`src/rtl/conv_pkg.sv`:
```
// Shared types, default geometry and address-width helpers for the convolution layer sequencer.
package conv_pkg;

    localparam int IMG_ROWS_DEF    = 15;
    localparam int IMG_COLS_DEF    = 14;
    localparam int FLT_ROWS_DEF    = 3;
    localparam int FLT_COLS_DEF    = 3;
    localparam int NUM_FILTERS_DEF = 4;
    localparam int IMG_AW_DEF      = 16;
    localparam int FLT_AW_DEF      = 8;
    localparam int OUT_AW_DEF      = 16;

    function automatic int out_dim(input int img, input int flt);
        return img - flt + 1;
    endfunction

    function automatic bit span_fits(input longint span, input int aw);
        return span <= (longint'(1) << aw);
    endfunction

    localparam int OH   = out_dim(IMG_ROWS_DEF, FLT_ROWS_DEF);
    localparam int OW   = out_dim(IMG_COLS_DEF, FLT_COLS_DEF);
    localparam int TAPS = FLT_ROWS_DEF * FLT_COLS_DEF;

    localparam longint IMG_SPAN = longint'(IMG_ROWS_DEF) * IMG_COLS_DEF;
    localparam longint FLT_SPAN = longint'(NUM_FILTERS_DEF) * TAPS;
    localparam longint OUT_SPAN = longint'(NUM_FILTERS_DEF) * OH * OW;
    localparam bit     DEF_WIDTHS_OK = span_fits(IMG_SPAN, IMG_AW_DEF) &&
                                       span_fits(FLT_SPAN, FLT_AW_DEF) &&
                                       span_fits(OUT_SPAN, OUT_AW_DEF);

    typedef enum logic [1:0] {
        IDLE  = 2'd0,
        RUN   = 2'd1,
        DRAIN = 2'd2,
        DONE  = 2'd3
    } state_e;

endpackage

```
`src/rtl/conv_layer_sequencer_if.sv`:
```
// Layer handshake plus RAM / MAC / output strobes between the sequencer (master) and its datapath (slave).
interface conv_layer_sequencer_if
    import conv_pkg::*;
#(
    parameter int IMG_AW = IMG_AW_DEF,
    parameter int FLT_AW = FLT_AW_DEF,
    parameter int OUT_AW = OUT_AW_DEF
);
    logic              start;
    logic              busy;
    logic              done;
    logic              img_rd_en;
    logic [IMG_AW-1:0] img_addr;
    logic              flt_rd_en;
    logic [FLT_AW-1:0] flt_addr;
    logic              mac_en;
    logic              mac_clear;
    logic              mac_last;
    logic              out_we;
    logic [OUT_AW-1:0] out_addr;

    modport master (
        input  start,
        output busy, done, img_rd_en, img_addr, flt_rd_en, flt_addr,
               mac_en, mac_clear, mac_last, out_we, out_addr
    );

    modport slave (
        output start,
        input  busy, done, img_rd_en, img_addr, flt_rd_en, flt_addr,
               mac_en, mac_clear, mac_last, out_we, out_addr
    );
endinterface

```
`src/rtl/conv_addr_gen.sv`:
```
// Nested filter/row/col/kernel-row/kernel-col counters and the RAM / window address arithmetic.
// Addresses are combinational from the counters; counters freeze on the final tap until the next clear.
module conv_addr_gen
    import conv_pkg::*;
#(
    parameter int IMG_ROWS    = IMG_ROWS_DEF,
    parameter int IMG_COLS    = IMG_COLS_DEF,
    parameter int FLT_ROWS    = FLT_ROWS_DEF,
    parameter int FLT_COLS    = FLT_COLS_DEF,
    parameter int NUM_FILTERS = NUM_FILTERS_DEF,
    parameter int IMG_AW      = IMG_AW_DEF,
    parameter int FLT_AW      = FLT_AW_DEF,
    parameter int OUT_AW      = OUT_AW_DEF
) (
    input  logic              clk,
    input  logic              reset,
    input  logic              clear_i,
    input  logic              adv_i,
    output logic [IMG_AW-1:0] img_addr_o,
    output logic [FLT_AW-1:0] flt_addr_o,
    output logic [OUT_AW-1:0] win_o,
    output logic              first_o,
    output logic              last_o,
    output logic              final_o
);
    localparam int OH_L   = out_dim(IMG_ROWS, FLT_ROWS);
    localparam int OW_L   = out_dim(IMG_COLS, FLT_COLS);
    localparam int TAPS_L = FLT_ROWS * FLT_COLS;
    localparam int CW     = 16;

    logic [CW-1:0] f_q, f_d, r_q, r_d, c_q, c_d, kr_q, kr_d, kc_q, kc_d;
    logic          kc_wrap, kr_wrap, c_wrap, r_wrap, f_wrap;

    assign kc_wrap = (kc_q == CW'(FLT_COLS - 1));
    assign kr_wrap = (kr_q == CW'(FLT_ROWS - 1));
    assign c_wrap  = (c_q  == CW'(OW_L - 1));
    assign r_wrap  = (r_q  == CW'(OH_L - 1));
    assign f_wrap  = (f_q  == CW'(NUM_FILTERS - 1));

    assign first_o = (kc_q == '0) && (kr_q == '0);
    assign last_o  = kc_wrap && kr_wrap;
    assign final_o = last_o && c_wrap && r_wrap && f_wrap;

    always_ff @(posedge clk) begin
        if (reset) begin
            f_q  <= '0;
            r_q  <= '0;
            c_q  <= '0;
            kr_q <= '0;
            kc_q <= '0;
        end else begin
            f_q  <= f_d;
            r_q  <= r_d;
            c_q  <= c_d;
            kr_q <= kr_d;
            kc_q <= kc_d;
        end
    end

    // Carry ripples kc -> kr -> c -> r -> f; holding on the final tap keeps the last addresses visible.
    always_comb begin
        f_d  = f_q;
        r_d  = r_q;
        c_d  = c_q;
        kr_d = kr_q;
        kc_d = kc_q;
        if (clear_i) begin
            f_d  = '0;
            r_d  = '0;
            c_d  = '0;
            kr_d = '0;
            kc_d = '0;
        end else if (adv_i && !final_o) begin
            kc_d = kc_wrap ? '0 : kc_q + 1'b1;
            if (kc_wrap) begin
                kr_d = kr_wrap ? '0 : kr_q + 1'b1;
                if (kr_wrap) begin
                    c_d = c_wrap ? '0 : c_q + 1'b1;
                    if (c_wrap) begin
                        r_d = r_wrap ? '0 : r_q + 1'b1;
                        if (r_wrap) begin
                            f_d = f_q + 1'b1;
                        end
                    end
                end
            end
        end
    end

    assign img_addr_o = IMG_AW'((32'(r_q) + 32'(kr_q)) * 32'(IMG_COLS) + 32'(c_q) + 32'(kc_q));
    assign flt_addr_o = FLT_AW'(32'(f_q) * 32'(TAPS_L) + 32'(kr_q) * 32'(FLT_COLS) + 32'(kc_q));
    assign win_o      = OUT_AW'(32'(f_q) * 32'(OH_L * OW_L) + 32'(r_q) * 32'(OW_L) + 32'(c_q));

endmodule

```
`src/rtl/conv_layer_sequencer.sv`:
```
// Runs one MAC engine over a whole conv layer: one tap per RUN cycle, mac_* one cycle after issue,
// out_we one cycle after mac_last; no backpressure, start is ignored unless IDLE.
module conv_layer_sequencer
    import conv_pkg::*;
#(
    parameter int IMG_ROWS    = IMG_ROWS_DEF,
    parameter int IMG_COLS    = IMG_COLS_DEF,
    parameter int FLT_ROWS    = FLT_ROWS_DEF,
    parameter int FLT_COLS    = FLT_COLS_DEF,
    parameter int NUM_FILTERS = NUM_FILTERS_DEF,
    parameter int IMG_AW      = IMG_AW_DEF,
    parameter int FLT_AW      = FLT_AW_DEF,
    parameter int OUT_AW      = OUT_AW_DEF
) (
    input  logic                   clk,
    input  logic                   reset,
    conv_layer_sequencer_if.master bus
);
    localparam int OH_L = out_dim(IMG_ROWS, FLT_ROWS);
    localparam int OW_L = out_dim(IMG_COLS, FLT_COLS);

    if (!span_fits(longint'(IMG_ROWS) * IMG_COLS, IMG_AW)) begin : g_img_aw_chk
        $error("IMG_AW too narrow for IMG_ROWS*IMG_COLS");
    end
    if (!span_fits(longint'(NUM_FILTERS) * FLT_ROWS * FLT_COLS, FLT_AW)) begin : g_flt_aw_chk
        $error("FLT_AW too narrow for the filter bank");
    end
    if (!span_fits(longint'(NUM_FILTERS) * OH_L * OW_L, OUT_AW)) begin : g_out_aw_chk
        $error("OUT_AW too narrow for the output map");
    end

    state_e            state_q, state_d;
    logic              issue, busy, done, start_acc;
    logic              first_tap, last_tap, final_tap;
    logic [IMG_AW-1:0] img_addr;
    logic [FLT_AW-1:0] flt_addr;
    logic [OUT_AW-1:0] win;
    logic              mac_en_q, mac_clear_q, mac_last_q, out_we_q;
    logic [OUT_AW-1:0] win_q, out_addr_q;

    assign start_acc = (state_q == IDLE) && bus.start;

    conv_addr_gen #(
        .IMG_ROWS    (IMG_ROWS),
        .IMG_COLS    (IMG_COLS),
        .FLT_ROWS    (FLT_ROWS),
        .FLT_COLS    (FLT_COLS),
        .NUM_FILTERS (NUM_FILTERS),
        .IMG_AW      (IMG_AW),
        .FLT_AW      (FLT_AW),
        .OUT_AW      (OUT_AW)
    ) u_addr_gen (
        .clk        (clk),
        .reset      (reset),
        .clear_i    (start_acc),
        .adv_i      (issue),
        .img_addr_o (img_addr),
        .flt_addr_o (flt_addr),
        .win_o      (win),
        .first_o    (first_tap),
        .last_o     (last_tap),
        .final_o    (final_tap)
    );

    always_ff @(posedge clk) begin
        if (reset) begin
            state_q <= IDLE;
        end else begin
            state_q <= state_d;
        end
    end

    // DRAIN ends once stage 1 is empty: the cycle the final out_we is on the port.
    always_comb begin
        state_d = state_q;
        case (state_q)
            IDLE:    if (bus.start) state_d = RUN;
            RUN:     if (final_tap) state_d = DRAIN;
            DRAIN:   if (!mac_en_q) state_d = DONE;
            DONE:    state_d = IDLE;
            default: state_d = IDLE;
        endcase
    end

    always_comb begin
        issue = (state_q == RUN);
        busy  = (state_q != IDLE);
        done  = (state_q == DONE);
    end

    always_ff @(posedge clk) begin
        if (reset) begin
            mac_en_q    <= 1'b0;
            mac_clear_q <= 1'b0;
            mac_last_q  <= 1'b0;
            out_we_q    <= 1'b0;
            win_q       <= '0;
            out_addr_q  <= '0;
        end else begin
            mac_en_q    <= issue;
            mac_clear_q <= issue && first_tap;
            mac_last_q  <= issue && last_tap;
            out_we_q    <= mac_last_q;
            if (issue) begin
                win_q <= win;
            end
            if (mac_last_q) begin
                out_addr_q <= win_q;
            end
        end
    end

    assign bus.busy      = busy;
    assign bus.done      = done;
    assign bus.img_rd_en = issue;
    assign bus.flt_rd_en = issue;
    assign bus.img_addr  = img_addr;
    assign bus.flt_addr  = flt_addr;
    assign bus.mac_en    = mac_en_q;
    assign bus.mac_clear = mac_clear_q;
    assign bus.mac_last  = mac_last_q;
    assign bus.out_we    = out_we_q;
    assign bus.out_addr  = out_addr_q;

endmodule

```
`src/flat_wrapper.sv`:
```
// flat-port wrapper written by rule: the top's interface ports become plain ports
module conv_layer_sequencer_flat import conv_pkg::*;
#(
    parameter int IMG_ROWS    = IMG_ROWS_DEF,
    parameter int IMG_COLS    = IMG_COLS_DEF,
    parameter int FLT_ROWS    = FLT_ROWS_DEF,
    parameter int FLT_COLS    = FLT_COLS_DEF,
    parameter int NUM_FILTERS = NUM_FILTERS_DEF,
    parameter int IMG_AW      = IMG_AW_DEF,
    parameter int FLT_AW      = FLT_AW_DEF,
    parameter int OUT_AW      = OUT_AW_DEF
)
  (clk, reset, bus_start, bus_busy, bus_done, bus_img_rd_en, bus_img_addr, bus_flt_rd_en, bus_flt_addr, bus_mac_en, bus_mac_clear, bus_mac_last, bus_out_we, bus_out_addr);
  conv_layer_sequencer_if #(.IMG_AW(IMG_AW), .FLT_AW(FLT_AW), .OUT_AW(OUT_AW)) bus_i ();
  input  logic clk;
  input  logic reset;
  input wire logic [$bits(bus_i.start)-1:0] bus_start;
  output wire logic [$bits(bus_i.busy)-1:0] bus_busy;
  output wire logic [$bits(bus_i.done)-1:0] bus_done;
  output wire logic [$bits(bus_i.img_rd_en)-1:0] bus_img_rd_en;
  output wire logic [$bits(bus_i.img_addr)-1:0] bus_img_addr;
  output wire logic [$bits(bus_i.flt_rd_en)-1:0] bus_flt_rd_en;
  output wire logic [$bits(bus_i.flt_addr)-1:0] bus_flt_addr;
  output wire logic [$bits(bus_i.mac_en)-1:0] bus_mac_en;
  output wire logic [$bits(bus_i.mac_clear)-1:0] bus_mac_clear;
  output wire logic [$bits(bus_i.mac_last)-1:0] bus_mac_last;
  output wire logic [$bits(bus_i.out_we)-1:0] bus_out_we;
  output wire logic [$bits(bus_i.out_addr)-1:0] bus_out_addr;
  assign bus_i.start = bus_start;
  assign bus_busy = bus_i.busy;
  assign bus_done = bus_i.done;
  assign bus_img_rd_en = bus_i.img_rd_en;
  assign bus_img_addr = bus_i.img_addr;
  assign bus_flt_rd_en = bus_i.flt_rd_en;
  assign bus_flt_addr = bus_i.flt_addr;
  assign bus_mac_en = bus_i.mac_en;
  assign bus_mac_clear = bus_i.mac_clear;
  assign bus_mac_last = bus_i.mac_last;
  assign bus_out_we = bus_i.out_we;
  assign bus_out_addr = bus_i.out_addr;
  conv_layer_sequencer #(.IMG_ROWS(IMG_ROWS), .IMG_COLS(IMG_COLS), .FLT_ROWS(FLT_ROWS), .FLT_COLS(FLT_COLS), .NUM_FILTERS(NUM_FILTERS), .IMG_AW(IMG_AW), .FLT_AW(FLT_AW), .OUT_AW(OUT_AW)) u_core (.clk(clk), .reset(reset), .bus(bus_i));
endmodule
```
`config.mk`:
```
export PLATFORM = ihp-sg13g2
export DESIGN_NAME = conv_layer_sequencer_flat
export DESIGN_NICKNAME = d
export VERILOG_FILES = /design/src/rtl/conv_pkg.sv /design/src/rtl/conv_layer_sequencer_if.sv /design/src/rtl/conv_addr_gen.sv /design/src/rtl/conv_layer_sequencer.sv /design/src/flat_wrapper.sv
export SDC_FILE = /design/constraint.sdc
export NUM_CORES = 1
export LEC_CHECK = 0
export BUFFER_PORTS_ARGS = -buffer_cell sg13g2_buf_4
export CORE_MARGIN = 20
export CORE_UTILIZATION = 45
export CTS_CLUSTER_DIAMETER = 100
export CTS_CLUSTER_SIZE = 5
export DETAILED_ROUTE_END_ITERATION = 8
export GPL_TIMING_DRIVEN = 0
export PLACE_DENSITY_LB_ADDON = 0.3
export SLEW_MARGIN = 10
export SYNTH_ARGS = -nofsm -noshare
export SYNTH_HDL_FRONTEND = slang
export SYNTH_SLANG_ARGS = --single-unit
export TNS_END_PERCENT = 50
```
`constraint.sdc`:
```
create_clock -name clk -period 5.5 [get_ports clk]
set_clock_uncertainty 0.1 [all_clocks]
set_input_delay 0.825 -clock clk [delete_from_list [all_inputs] [get_ports clk]]
set_output_delay 0.825 -clock clk [all_outputs]
set_load 0.01 [all_outputs]
```
==> results.sh, run 1 <==
export IMPL_dieHeight_um=279
export IMPL_die_area_mm2=0.0777
export IMPL_first_global_vias=14754
export IMPL_maxCapViolCount=0
export IMPL_share_seq_of_total_power=0.470
export IMPL_switchingPower_mw=0.433
export IMPL_internal_power_mw=2.06
export IMPL_clock_power_share=0.498
export IMPL_top_count_cell_post_synth="sg13g2_nor2_1"
export IMPL_min_period_over_period=0.986
export IMPL_syn2layout_area_growth_pct=18.7
export IMPL_initial_utilization=0.459
export IMPL_cp_data_required_time_ns=4.58
export IMPL_max_freq_mhz=184
export IMPL_dp_final_hpwl_um=49700
export IMPL_worst_setup_path_end_kind="output port"
export IMPL_drt_pre_antenna_iters=4
export IMPL_ioPinCount=51
export IMPL_use_metal3=0.161
export IMPL_worst_skew_pair_late_latency_ns=0.38
export IMPL_total_detailed_routing_wirelength_um=62100
export IMPL_postSynthCellCount=2116
export IMPL_nets=2525
export IMPL_drt_initial_drc_count=976
export IMPL_port_buffers=49
export IMPL_critical_path_fanout_max=7
export IMPL_total_power_mw=2.49
export IMPL_number_of_antenna_violations_at_the_first_check_in_global_routing=0
export IMPL_cpMostUsedCell="sg13g2_buf_2"
export IMPL_final_max_slew_violation_count=0
export IMPL_ys_seq_elements=118
export IMPL_rows=62
export IMPL_die_x_um=279
export IMPL_run_status="complete, but fails checks"
export IMPL_metal2_usage=0.259
export IMPL_clkTransAtPathRegs_ns=0.03
export IMPL_netlist_top_cell_by_area="sg13g2_dfrbpq_1"
export IMPL_violated_checks="max-fanout violations"
export IMPL_rsz0062_at_grt="yes"
export IMPL_yosysUniqueCellTypes=39
export IMPL_hold_wc_path_type="flip-flop to flip-flop"
export IMPL_post_route_cell_area_mm2=0.0304
export IMPL_post_drt_wl_per_cell_um=24.6
export IMPL_dpl_worst_slack_ns=-0.481
export IMPL_tritoncts="built"
export IMPL_pins_over_their_fanout_limit=1
export IMPL_ctsRootBufferMaster="sg13g2_buf_8"
export IMPL_hold_path_depth=2
export IMPL_synthesized_area_mm2=0.0257
export IMPL_dpl_cell_area_mm2=0.0281
export IMPL_tightest_slew_ns=0.448
export IMPL_synth_sequential_area_ratio=0.225
export IMPL_finalSetupTns_ns=0
export IMPL_largest_net_degree_at_the_start_of_global_routing=17
export IMPL_path_depth_of_the_worst_reg2reg_path=28
export IMPL_slew_headroom=0.821
export IMPL_tritoncts_num_buffers=49
export IMPL_drc=0
export IMPL_numClockSinks=118
export IMPL_timing_final_setup_violations=0
export IMPL_post_synth_top_area_fraction=0.225
export IMPL_postLayoutSetupSlackWorst_ns=0.0790
export IMPL_routed_via_density=6.23
export IMPL_vias=15774
export IMPL_insertedDiodeCount=0
export IMPL_grtUsageTotal=0.103
export IMPL_grt_overflow_total=0
export IMPL_data_arrival_time_of_the_critical_path_ns=4.50
export IMPL_primary_ff_master_synth="sg13g2_dfrbpq_1"
export IMPL_yosys_warnings=1
export IMPL_syn_avg_cell_area_um2=12.1
export IMPL_cp_slowest_stage_delay_ns=0.38
export IMPL_reg2reg_setup_slack_ns=1.37
export IMPL_synth_top_cells_by_count="sg13g2_nor2_1, sg13g2_xnor2_1, sg13g2_buf_1, sg13g2_nand2_1, sg13g2_a21oi_1"
export IMPL_clockBufferDepth=3
export IMPL_clock_tree_htree_level_count=5
export IMPL_hold_viol=0
export IMPL_grt_metal4_usage=0.00349
export IMPL_timing_hold_worst_start="u_core.win_q[5]$_SDFFE_PP0P_"
export IMPL_leading_post_synthesis_cells_by_cell_area="sg13g2_dfrbpq_1, sg13g2_xnor2_1, sg13g2_nor2_1"
export IMPL_power_frac_comb=0.033
export IMPL_timing_critical_path_slowest_stage_cell="sg13g2_a221oi_1"
export IMPL_hold_buffers_post_cts=0
export IMPL_worst_hold_path_endpoint="u_core.bus.out_addr[5]$_SDFFE_PP0P_"
export IMPL_grt_pass1_wl_um=96200
export IMPL_leakage_nw=1740
export IMPL_vdd_drop_max_mv=3.10
export IMPL_critPathLaunchType="flip-flop"
export IMPL_critPathKind="flip-flop to output port"
export IMPL_tap_cells=0
export IMPL_cellPowerDensity_mw_per_mm2=81.9
export IMPL_design_core_area_mm2=0.0559
export IMPL_r2r_start="u_core.u_addr_gen.r_q[2]$_SDFFE_PP0P_"
export IMPL_layer_carrying_the_most_global_route_usage="Metal2"
export IMPL_final_fill_count=3298
export IMPL_sw_ratio=0.174
export IMPL_final_antenna_net_count=0
export IMPL_final_period_minus_worst_setup_slack_ns=5.42
export IMPL_crit_reg2reg_capture="u_core.win_q[15]$_SDFFE_PP0P_"
export IMPL_drive_above_1_share=0.0893
export IMPL_routabilityCongestion=0.469
worst max-delay path, delay by kind of cell, from the launching register on:
kind,cells,cell delay (ns)
AND/OR/NAND/NOR,8,1.05
flip-flops,1,0.18
buffers and inverters,13,1.33
XOR/XNOR,3,0.34
AO/OA/AOI/OAI,7,1.02
multiplexers,1,0.19
per-layer routing:
metal	vias up	wire [um]
Metal3	649	26700
Metal5	-	24
Metal1	7865	-
Metal2	7254	31600
Metal4	6	3720
registers in the layout, summed over array words and instances (netlist names):
register	cells
u_core.bus.mac_clear	1
u_core.bus.mac_en	1
u_core.bus.mac_last	1
u_core.bus.out_addr	16
u_core.bus.out_we	1
u_core.state_q	2
u_core.u_addr_gen.c_q	16
u_core.u_addr_gen.f_q	16
u_core.u_addr_gen.kc_q	16
u_core.u_addr_gen.kr_q	16
u_core.u_addr_gen.r_q	16
u_core.win_q	16
what timing repair did:
action | 4_1_cts | 5_1_grt
endpoints found under the setup margin | 6 | 4
pin swaps | 31 | 54
setup buffers | 38 | 37
cloned | 0 | 0
gates resized for setup | 31 | 30
cell families (layout without fill, tap and decap cells):
| kind of cell | Yosys count | after routing | share of synthesized area |
|---|---|---|---|
| buf+inv | 312 | 609 | 0.0990 |
| other cells | 1 | 118 | 0.000283 |
| xor+xnor | 339 | 339 | 0.192 |
| compound gates | 437 | 437 | 0.173 |
| mux | 16 | 16 | 0.0114 |
| flops | 118 | 118 | 0.225 |
| simple gates | 893 | 893 | 0.299 |
worst max-delay path by stage:
stage / startpoint / endpoint / slack (ns) / cells past startpoint
global route: u_core.u_addr_gen.kr_q[1]$_SDFFE_PP0P_ / bus_img_addr[15] / -0.28 / 31
finish: u_core.u_addr_gen.kr_q[1]$_SDFFE_PP0P_ / bus_img_addr[15] / 0.08 / 32
CTS: u_core.u_addr_gen.kr_q[1]$_SDFFE_PP0P_ / bus_img_addr[15] / 0.008 / 33
detailed placement: u_core.u_addr_gen.kr_q[1]$_SDFFE_PP0P_ / bus_img_addr[15] / -0.48 / 29
floorplan: u_core.u_addr_gen.r_q[0]$_SDFFE_PP0P_ / bus_img_addr[15] / 1.01 / 29
global placement: u_core.u_addr_gen.r_q[0]$_SDFFE_PP0P_ / bus_img_addr[15] / -0.07 / 27
final cells by class:
| class | instances | area, um^2 | share of cell area |
|---|---|---|---|
| clock inverters | 10 | 54.4 | 0.00179 |
| plain buffers | 247 | 2170 | 0.0712 |
| tie cells | 118 | 856 | 0.0281 |
| inverters | 62 | 347 | 0.0114 |
| repair buffers | 241 | 2290 | 0.0753 |
| multi-input cells | 1685 | 17400 | 0.573 |
| clock buffers | 49 | 1500 | 0.0494 |
| flip-flops and latches | 118 | 5790 | 0.190 |
power by group through the flow:
stage                     registers (mW)  logic (mW)  clock network (mW)
after floorplan                     1.18      0.0429                   0
after global placement              1.18      0.0701                   0
after detailed placement            1.18      0.0799                   0
after CTS                           1.17      0.0806                1.25
after global routing                1.17      0.0908                1.30
final                               1.17      0.0816                1.24
placed cells by master (no fill, tap or decap), types with 8 or more instances in the layout:
cell             count
sg13g2_or3_1        10
sg13g2_nand2_1     193
sg13g2_and4_1       11
sg13g2_xor2_1       74
sg13g2_o21ai_1     142
sg13g2_nor4_1       39
sg13g2_nand4_1      27
sg13g2_and3_1        8
sg13g2_buf_16       20
sg13g2_nor3_1       48
sg13g2_nor2_1      262
sg13g2_dfrbpq_1    115
sg13g2_or2_1        44
sg13g2_a22oi_1      48
sg13g2_and2_1       46
sg13g2_buf_1       355
sg13g2_nor2_2        9
sg13g2_buf_8        44
sg13g2_buf_4        68
sg13g2_a21o_1       35
sg13g2_nand3_1      67
sg13g2_buf_2        50
sg13g2_nor2b_1      36
sg13g2_nor3_2        9
sg13g2_tiehi       118
sg13g2_xnor2_1     265
sg13g2_mux2_1       15
sg13g2_a21oi_1     163
sg13g2_nor4_2        9
sg13g2_inv_1        67
sg13g2_a221oi_1     46
sg13g2_nand2b_1     59
stage by stage:
| step | utilization | hold WS [ns] | instances |
|---|---|---|---|
| finish | 0.544 | 0.190 | 2530 |
| CTS | 0.537 | 0.186 | 2494 |
| detailed placement | 0.502 | 0.182 | 2399 |
| floorplan | - | 0.167 | 2233 |
| global route | 0.544 | 0.204 | 2530 |
| global placement | 0.487 | 0.176 | 2282 |
No activity file was read; power rests on OpenSTA's default activity.
==> inputs of run 2 (changes only) <==
Settings changed: CORE_UTILIZATION 45 to 25.
Clock period 5.5 ns to 6.94 ns, I/O delays scaled along.
==> run 2 against run 1 <==
The run still ends with max-fanout violations unresolved. Worst setup slack better by 0.56 ns. Sequential share of layout area is essentially flat. Global-route usage is 3.7 points lower. Critical path depth fell by 2. Via count fell by 5.7%. Cell count is 2.8% lower. Clock power up 11%. Power fell by 4.8%. Hold slack improved by 0.00094 ns. Largest power group unchanged. Highest routed layer unchanged.
==> results.sh, run 2 (synthesis gave the netlist of run 1 again) <==
export IMPL_run_status="complete, but fails checks"
export IMPL_violated_checks="max-fanout violations"
export IMPL_timing_final_setup_violations=0
export IMPL_dieHeight_um=360
export IMPL_min_period_over_period=0.908
export IMPL_die_area_mm2=0.130
export IMPL_clockBufferDepth=3
export IMPL_tritoncts="built"
export IMPL_vias=14873
export IMPL_multi_input_area_mm2=0.0173
export IMPL_grt_overflow_total=0
export IMPL_cp_slowest_stage_delay_ns=0.38
export IMPL_routabilityCongestion=0.500
export IMPL_leakage_nw=4570
export IMPL_vdd_drop_max_mv=3.57
export IMPL_insertedDiodeCount=0
export IMPL_tritoncts_num_buffers=49
export IMPL_worst_setup_path_end_kind="output port"
export IMPL_nets=2453
export IMPL_worst_skew_pair_late_latency_ns=0.29
export IMPL_finalSetupTns_ns=0
export IMPL_final_antenna_net_count=0
export IMPL_drt_pre_antenna_iters=5
export IMPL_cp_data_required_time_ns=5.80
export IMPL_drive_above_1_share=0.0704
export IMPL_tap_cells=0
export IMPL_routedLengthmetal2_um=33700
export IMPL_final_fill_count=6994
export IMPL_critPathKind="flip-flop to output port"
export IMPL_drt_initial_drc_count=854
export IMPL_numClockSinks=118
export IMPL_post_drt_wl_per_cell_um=27.2
export IMPL_total_power_mw=2.37
export IMPL_rsz0062_at_grt="no"
export IMPL_total_detailed_routing_wirelength_um=67000
export IMPL_hold_buffers_post_cts=0
export IMPL_clkTransAtPathRegs_ns=0.02
export IMPL_ioPinCount=51
export IMPL_final_common_cell="sg13g2_buf_1"
export IMPL_final_period_minus_worst_setup_slack_ns=6.30
export IMPL_clock_tree_htree_level_count=5
export IMPL_dp_final_hpwl_um=55500
export IMPL_slew_headroom=0.800
export IMPL_routed_via_density=6.05
export IMPL_hold_viol=0
export IMPL_hold_wc_path_type="flip-flop to flip-flop"
export IMPL_cts_resized=0
export IMPL_drc=0
export IMPL_final_max_slew_violation_count=0
export IMPL_timing_hold_ws_ns=0.191
export IMPL_syn2layout_area_growth_pct=18.3
export IMPL_ctsRootBufferMaster="sg13g2_buf_16"
export IMPL_cts_post_setup_buffers_inserted=0
export IMPL_largest_net_degree_at_the_start_of_global_routing=17
export IMPL_number_of_antenna_violations_at_the_first_check_in_global_routing=0
export IMPL_die_x_um=360
export IMPL_data_arrival_time_of_the_critical_path_ns=5.16
export IMPL_metal4_routed_length_um=2430
export IMPL_max_freq_mhz=159
export IMPL_critical_path_fanout_max=8
export IMPL_design_core_area_mm2=0.102
export IMPL_critPathLaunchType="flip-flop"
export IMPL_dpl_cell_area_mm2=0.0281
export IMPL_reg2reg_setup_slack_ns=2.61
export IMPL_cpMostUsedCell="sg13g2_a221oi_1"
export IMPL_initial_utilization=0.253
export IMPL_tightest_slew_ns=0.502
export IMPL_grt_pass1_wl_um=102000
export IMPL_first_global_vias=14587
export IMPL_commonest_non_fill_non_tap_cells_in_the_layout="sg13g2_buf_1, sg13g2_nor2_1, sg13g2_xnor2_1"
export IMPL_timing_critical_path_slowest_stage_cell="sg13g2_a221oi_1"
export IMPL_port_buffers=49
export IMPL_maxCapViolCount=0
export IMPL_pins_over_their_fanout_limit=1
export IMPL_cellPowerDensity_mw_per_mm2=78.3
export IMPL_seq_area_mm2=0.00578
export IMPL_wl_metal3_um=30700
export IMPL_rows=84
export IMPL_post_route_cell_area_mm2=0.0303
export IMPL_grtUsageTotal=0.0664
## run 2: cell types whose count changed in the layout (fill, tap and decap cells not counted), moves of 4 or more
cell,previous run,this run
sg13g2_buf_1,355,313
sg13g2_nor4_1,39,43
sg13g2_nor4_2,9,5
sg13g2_nor3_2,9,3
sg13g2_buf_2,50,28
sg13g2_buf_8,44,9
sg13g2_buf_4,68,64
sg13g2_nor3_1,48,54
sg13g2_nor2_1,262,267
sg13g2_nor2_2,9,4
sg13g2_buf_16,20,51
## run 2: cell type report
type	instances	share of cell area
repair buffers	166	0.0514
plain buffers	250	0.0724
clock inverters	10	0.00179
flip-flops and latches	118	0.191
tie cells	118	0.0282
inverters	62	0.0112
clock buffers	49	0.0733
multi-input cells	1685	0.571
## run 2: final timing paths
| check | start | end | cells past startpoint |
|---|---|---|---|
| min reg2reg | u_core.win_q[13]$_SDFFE_PP0P_ | u_core.win_q[13]$_SDFFE_PP0P_ | 2 |
| max | u_core.u_addr_gen.r_q[1]$_SDFFE_PP0P_ | bus_img_addr[15] | 30 |
| max reg2reg | u_core.u_addr_gen.kr_q[3]$_SDFFE_PP0P_ | u_core.u_addr_gen.kc_q[15]$_SDFFE_PP0P_ | 27 |
| min | u_core.win_q[13]$_SDFFE_PP0P_ | u_core.win_q[13]$_SDFFE_PP0P_ | 2 |
## run 2: layer usage
layer,share of wire,global-route usage,vias to the layer above
Metal1,-,-,7706
Metal2,0.50,0.159,6752
Metal3,0.46,0.110,411
Metal4,0.036,0.00139,4
Metal5,0.0011,0,-
## run 2: per-stage QoR
stage / util / worst slack [ns] / std cells
floorplan: - / 2.23 / 2233
global placement: 0.268 / 1.29 / 2282
detailed placement: 0.276 / 0.962 / 2399
CTS: 0.299 / 0.617 / 2458
global route: 0.299 / 0.232 / 2458
finish: 0.299 / 0.638 / 2458
## run 2: power breakdown
group / internal [mW] / switching, mW
combinational: 0.0181 / 0.0483
clock: 1.03 / 0.349
sequential: 0.929 / 0.00106
total: 1.97 / 0.398
## run 2: worst max-delay path, delay by kind of cell (launching register included)
kind                   cells  cell delay [ns]
AO/OA/AOI/OAI              4             1.08
AND/OR/NAND/NOR            9             1.19
flip-flops                 1             0.19
XOR/XNOR                   5             0.81
multiplexers               1             0.13
buffers and inverters     11             1.46
==> inputs of run 3 (changes only) <==
Settings changed: MAX_ROUTING_LAYER from default to Metal4.
==> run 3 against run 2 <==
The run still ends with max-fanout violations unresolved. Final area unchanged. Sequential share of layout area is the same. Cell count is the same. Register-to-register slack gained 0.07 ns. Die area stayed put. Sequential power barely moved.
==> results.sh, run 3 (synthesis gave the netlist of run 1 again) <==
export IMPL_clock_tree_htree_level_count=5
export IMPL_drt_pre_antenna_iters=7
export IMPL_run_status="complete, but fails checks"
export IMPL_max_freq_mhz=159
export IMPL_routabilityCongestion=0.618
export IMPL_numClockSinks=118
export IMPL_clockBufferDepth=3
export IMPL_timing_critical_path_buf_inv=11
export IMPL_grtUsageTotal=0.0916
export IMPL_hold_wc_path_type="flip-flop to flip-flop"
export IMPL_data_arrival_time_of_the_critical_path_ns=5.15
export IMPL_crit_path_end="bus_img_addr[15]"
export IMPL_min_period_over_period=0.906
export IMPL_routed_via_density=6.06
export IMPL_pins_over_their_fanout_limit=1
export IMPL_timing_critical_path_slowest_stage_cell="sg13g2_a221oi_1"
export IMPL_initial_utilization=0.253
export IMPL_maxCapViolCount=0
export IMPL_worst_setup_path_end_kind="output port"
export IMPL_vias=14887
export IMPL_tritoncts_num_buffers=49
export IMPL_clkTransAtPathRegs_ns=0.02
export IMPL_rsz0062_at_grt="no"
export IMPL_grt_pass1_wl_um=102000
export IMPL_grt_overflow_total=0
export IMPL_dpl_cell_area_mm2=0.0281
export IMPL_critPathLaunchType="flip-flop"
export IMPL_leakage_nw=4570
export IMPL_critical_path_fanout_max=8
export IMPL_worst_skew_pair_late_latency_ns=0.29
export IMPL_r2r_start="u_core.u_addr_gen.kr_q[3]$_SDFFE_PP0P_"
export IMPL_largest_net_degree_at_the_start_of_global_routing=17
export IMPL_syn2layout_area_growth_pct=18.3
export IMPL_post_route_cell_area_mm2=0.0303
export IMPL_postLayoutSetupSlackWorst_ns=0.651
export IMPL_drt_initial_drc_count=753
export IMPL_design_core_area_mm2=0.102
export IMPL_die_area_mm2=0.130
export IMPL_timing_hold_ws_ns=0.189
export IMPL_violated_checks="max-fanout violations"
export IMPL_slew_headroom=0.805
export IMPL_dpl_worst_slack_ns=0.962
export IMPL_ioPinCount=51
export IMPL_port_buffers=49
export IMPL_dp_final_hpwl_um=55500
export IMPL_reg2reg_setup_slack_ns=2.68
export IMPL_tightest_slew_ns=0.488
export IMPL_vdd_drop_max_mv=3.60
export IMPL_finalSetupTns_ns=0
export IMPL_cpMostUsedCell="sg13g2_a221oi_1"
export IMPL_hold_viol=0
export IMPL_insertedDiodeCount=0
export IMPL_path_depth_of_the_worst_reg2reg_path=27
export IMPL_first_global_vias=14676
export IMPL_dieHeight_um=360
export IMPL_final_max_slew_violation_count=0
export IMPL_total_power_mw=2.38
export IMPL_cp_slowest_stage_delay_ns=0.37
export IMPL_die_x_um=360
export IMPL_nets=2453
export IMPL_critPathKind="flip-flop to output port"
export IMPL_total_detailed_routing_wirelength_um=67000
export IMPL_final_antenna_net_count=0
export IMPL_cp_data_required_time_ns=5.80
export IMPL_final_common_cell="sg13g2_buf_1"
export IMPL_critPathTopFamily="buffers and inverters"
export IMPL_cellPowerDensity_mw_per_mm2=78.3
export IMPL_tritoncts="built"
export IMPL_final_period_minus_worst_setup_slack_ns=6.29
export IMPL_number_of_antenna_violations_at_the_first_check_in_global_routing=0
export IMPL_cts_post_setup_buffers_inserted=0
export IMPL_commonest_non_fill_non_tap_cells_in_the_layout="sg13g2_buf_1, sg13g2_nor2_1, sg13g2_xnor2_1"
export IMPL_timing_final_setup_violations=0
export IMPL_drc=0
export IMPL_crit_path_from="u_core.u_addr_gen.r_q[1]$_SDFFE_PP0P_"
export IMPL_hold_buffers_post_cts=0
export IMPL_rows=84
export IMPL_ctsRootBufferMaster="sg13g2_buf_16"
export IMPL_crit_reg2reg_capture="u_core.u_addr_gen.kc_q[15]$_SDFFE_PP0P_"
export IMPL_drive_above_1_share=0.0704
export IMPL_path_depth=30
export IMPL_post_drt_wl_per_cell_um=27.3
export IMPL_tap_cells=0
export IMPL_cts_resized=0
## run 3: cell counts in the layout (fill, tap and decap cells not counted)
No cell type changed its count.
## run 3: layout make-up
cell class                      count  area [um^2]
Timing Repair Buffer              166         1560
Fill cell                        6994        71200
Clock inverter                     10         54.4
Inverter                           62          341
Tie cell                          118          856
Buffer                            250         2200
Multi-Input combinational cell   1685        17300
Clock buffer                       49         2220
Sequential cell                   118         5780
## run 3: layer usage
layer,GRT usage,wire length (um),part of all wire
Metal4,0.00139,2430,0.036
Metal5,-,0,0
Metal3,0.110,30700,0.46
Metal2,0.158,33900,0.51
## run 3: worst min-delay path by stage
stage | startpoint | to | slack (ns) | cells past startpoint
4_1_cts | u_core.win_q[5]$_SDFFE_PP0P_ | u_core.bus.out_addr[5]$_SDFFE_PP0P_ | 0.18 | 2
5_1_grt | u_core.win_q[9]$_SDFFE_PP0P_ | u_core.win_q[9]$_SDFFE_PP0P_ | 0.21 | 2
6_report | u_core.win_q[12]$_SDFFE_PP0P_ | u_core.win_q[12]$_SDFFE_PP0P_ | 0.19 | 2
3_3_place_gp | u_core.win_q[13]$_SDFFE_PP0P_ | u_core.win_q[13]$_SDFFE_PP0P_ | 0.18 | 2
2_1_floorplan | u_core.win_q[13]$_SDFFE_PP0P_ | u_core.win_q[13]$_SDFFE_PP0P_ | 0.17 | 2
3_5_place_dp | u_core.win_q[13]$_SDFFE_PP0P_ | u_core.win_q[13]$_SDFFE_PP0P_ | 0.18 | 2
## run 3: power by group
group,switching [mW],total (mW),internal (mW)
registers,0.00109,0.930,0.929
clock network,0.351,1.38,1.03
logic,0.0481,0.0665,0.0181
total,0.400,2.38,1.97
## run 3: stage by stage
stage | utilization | cells
global route | 0.299 | 2458
finish | 0.299 | 2458
CTS | 0.299 | 2458
detailed placement | 0.276 | 2399
global placement | 0.268 | 2282
floorplan | - | 2233
## run 3: worst min-delay path, cell delays in order (launching register included)
cell             delay (ns)
sg13g2_dfrbpq_1        0.17
sg13g2_nand2_1         0.03
sg13g2_a21oi_1         0.05
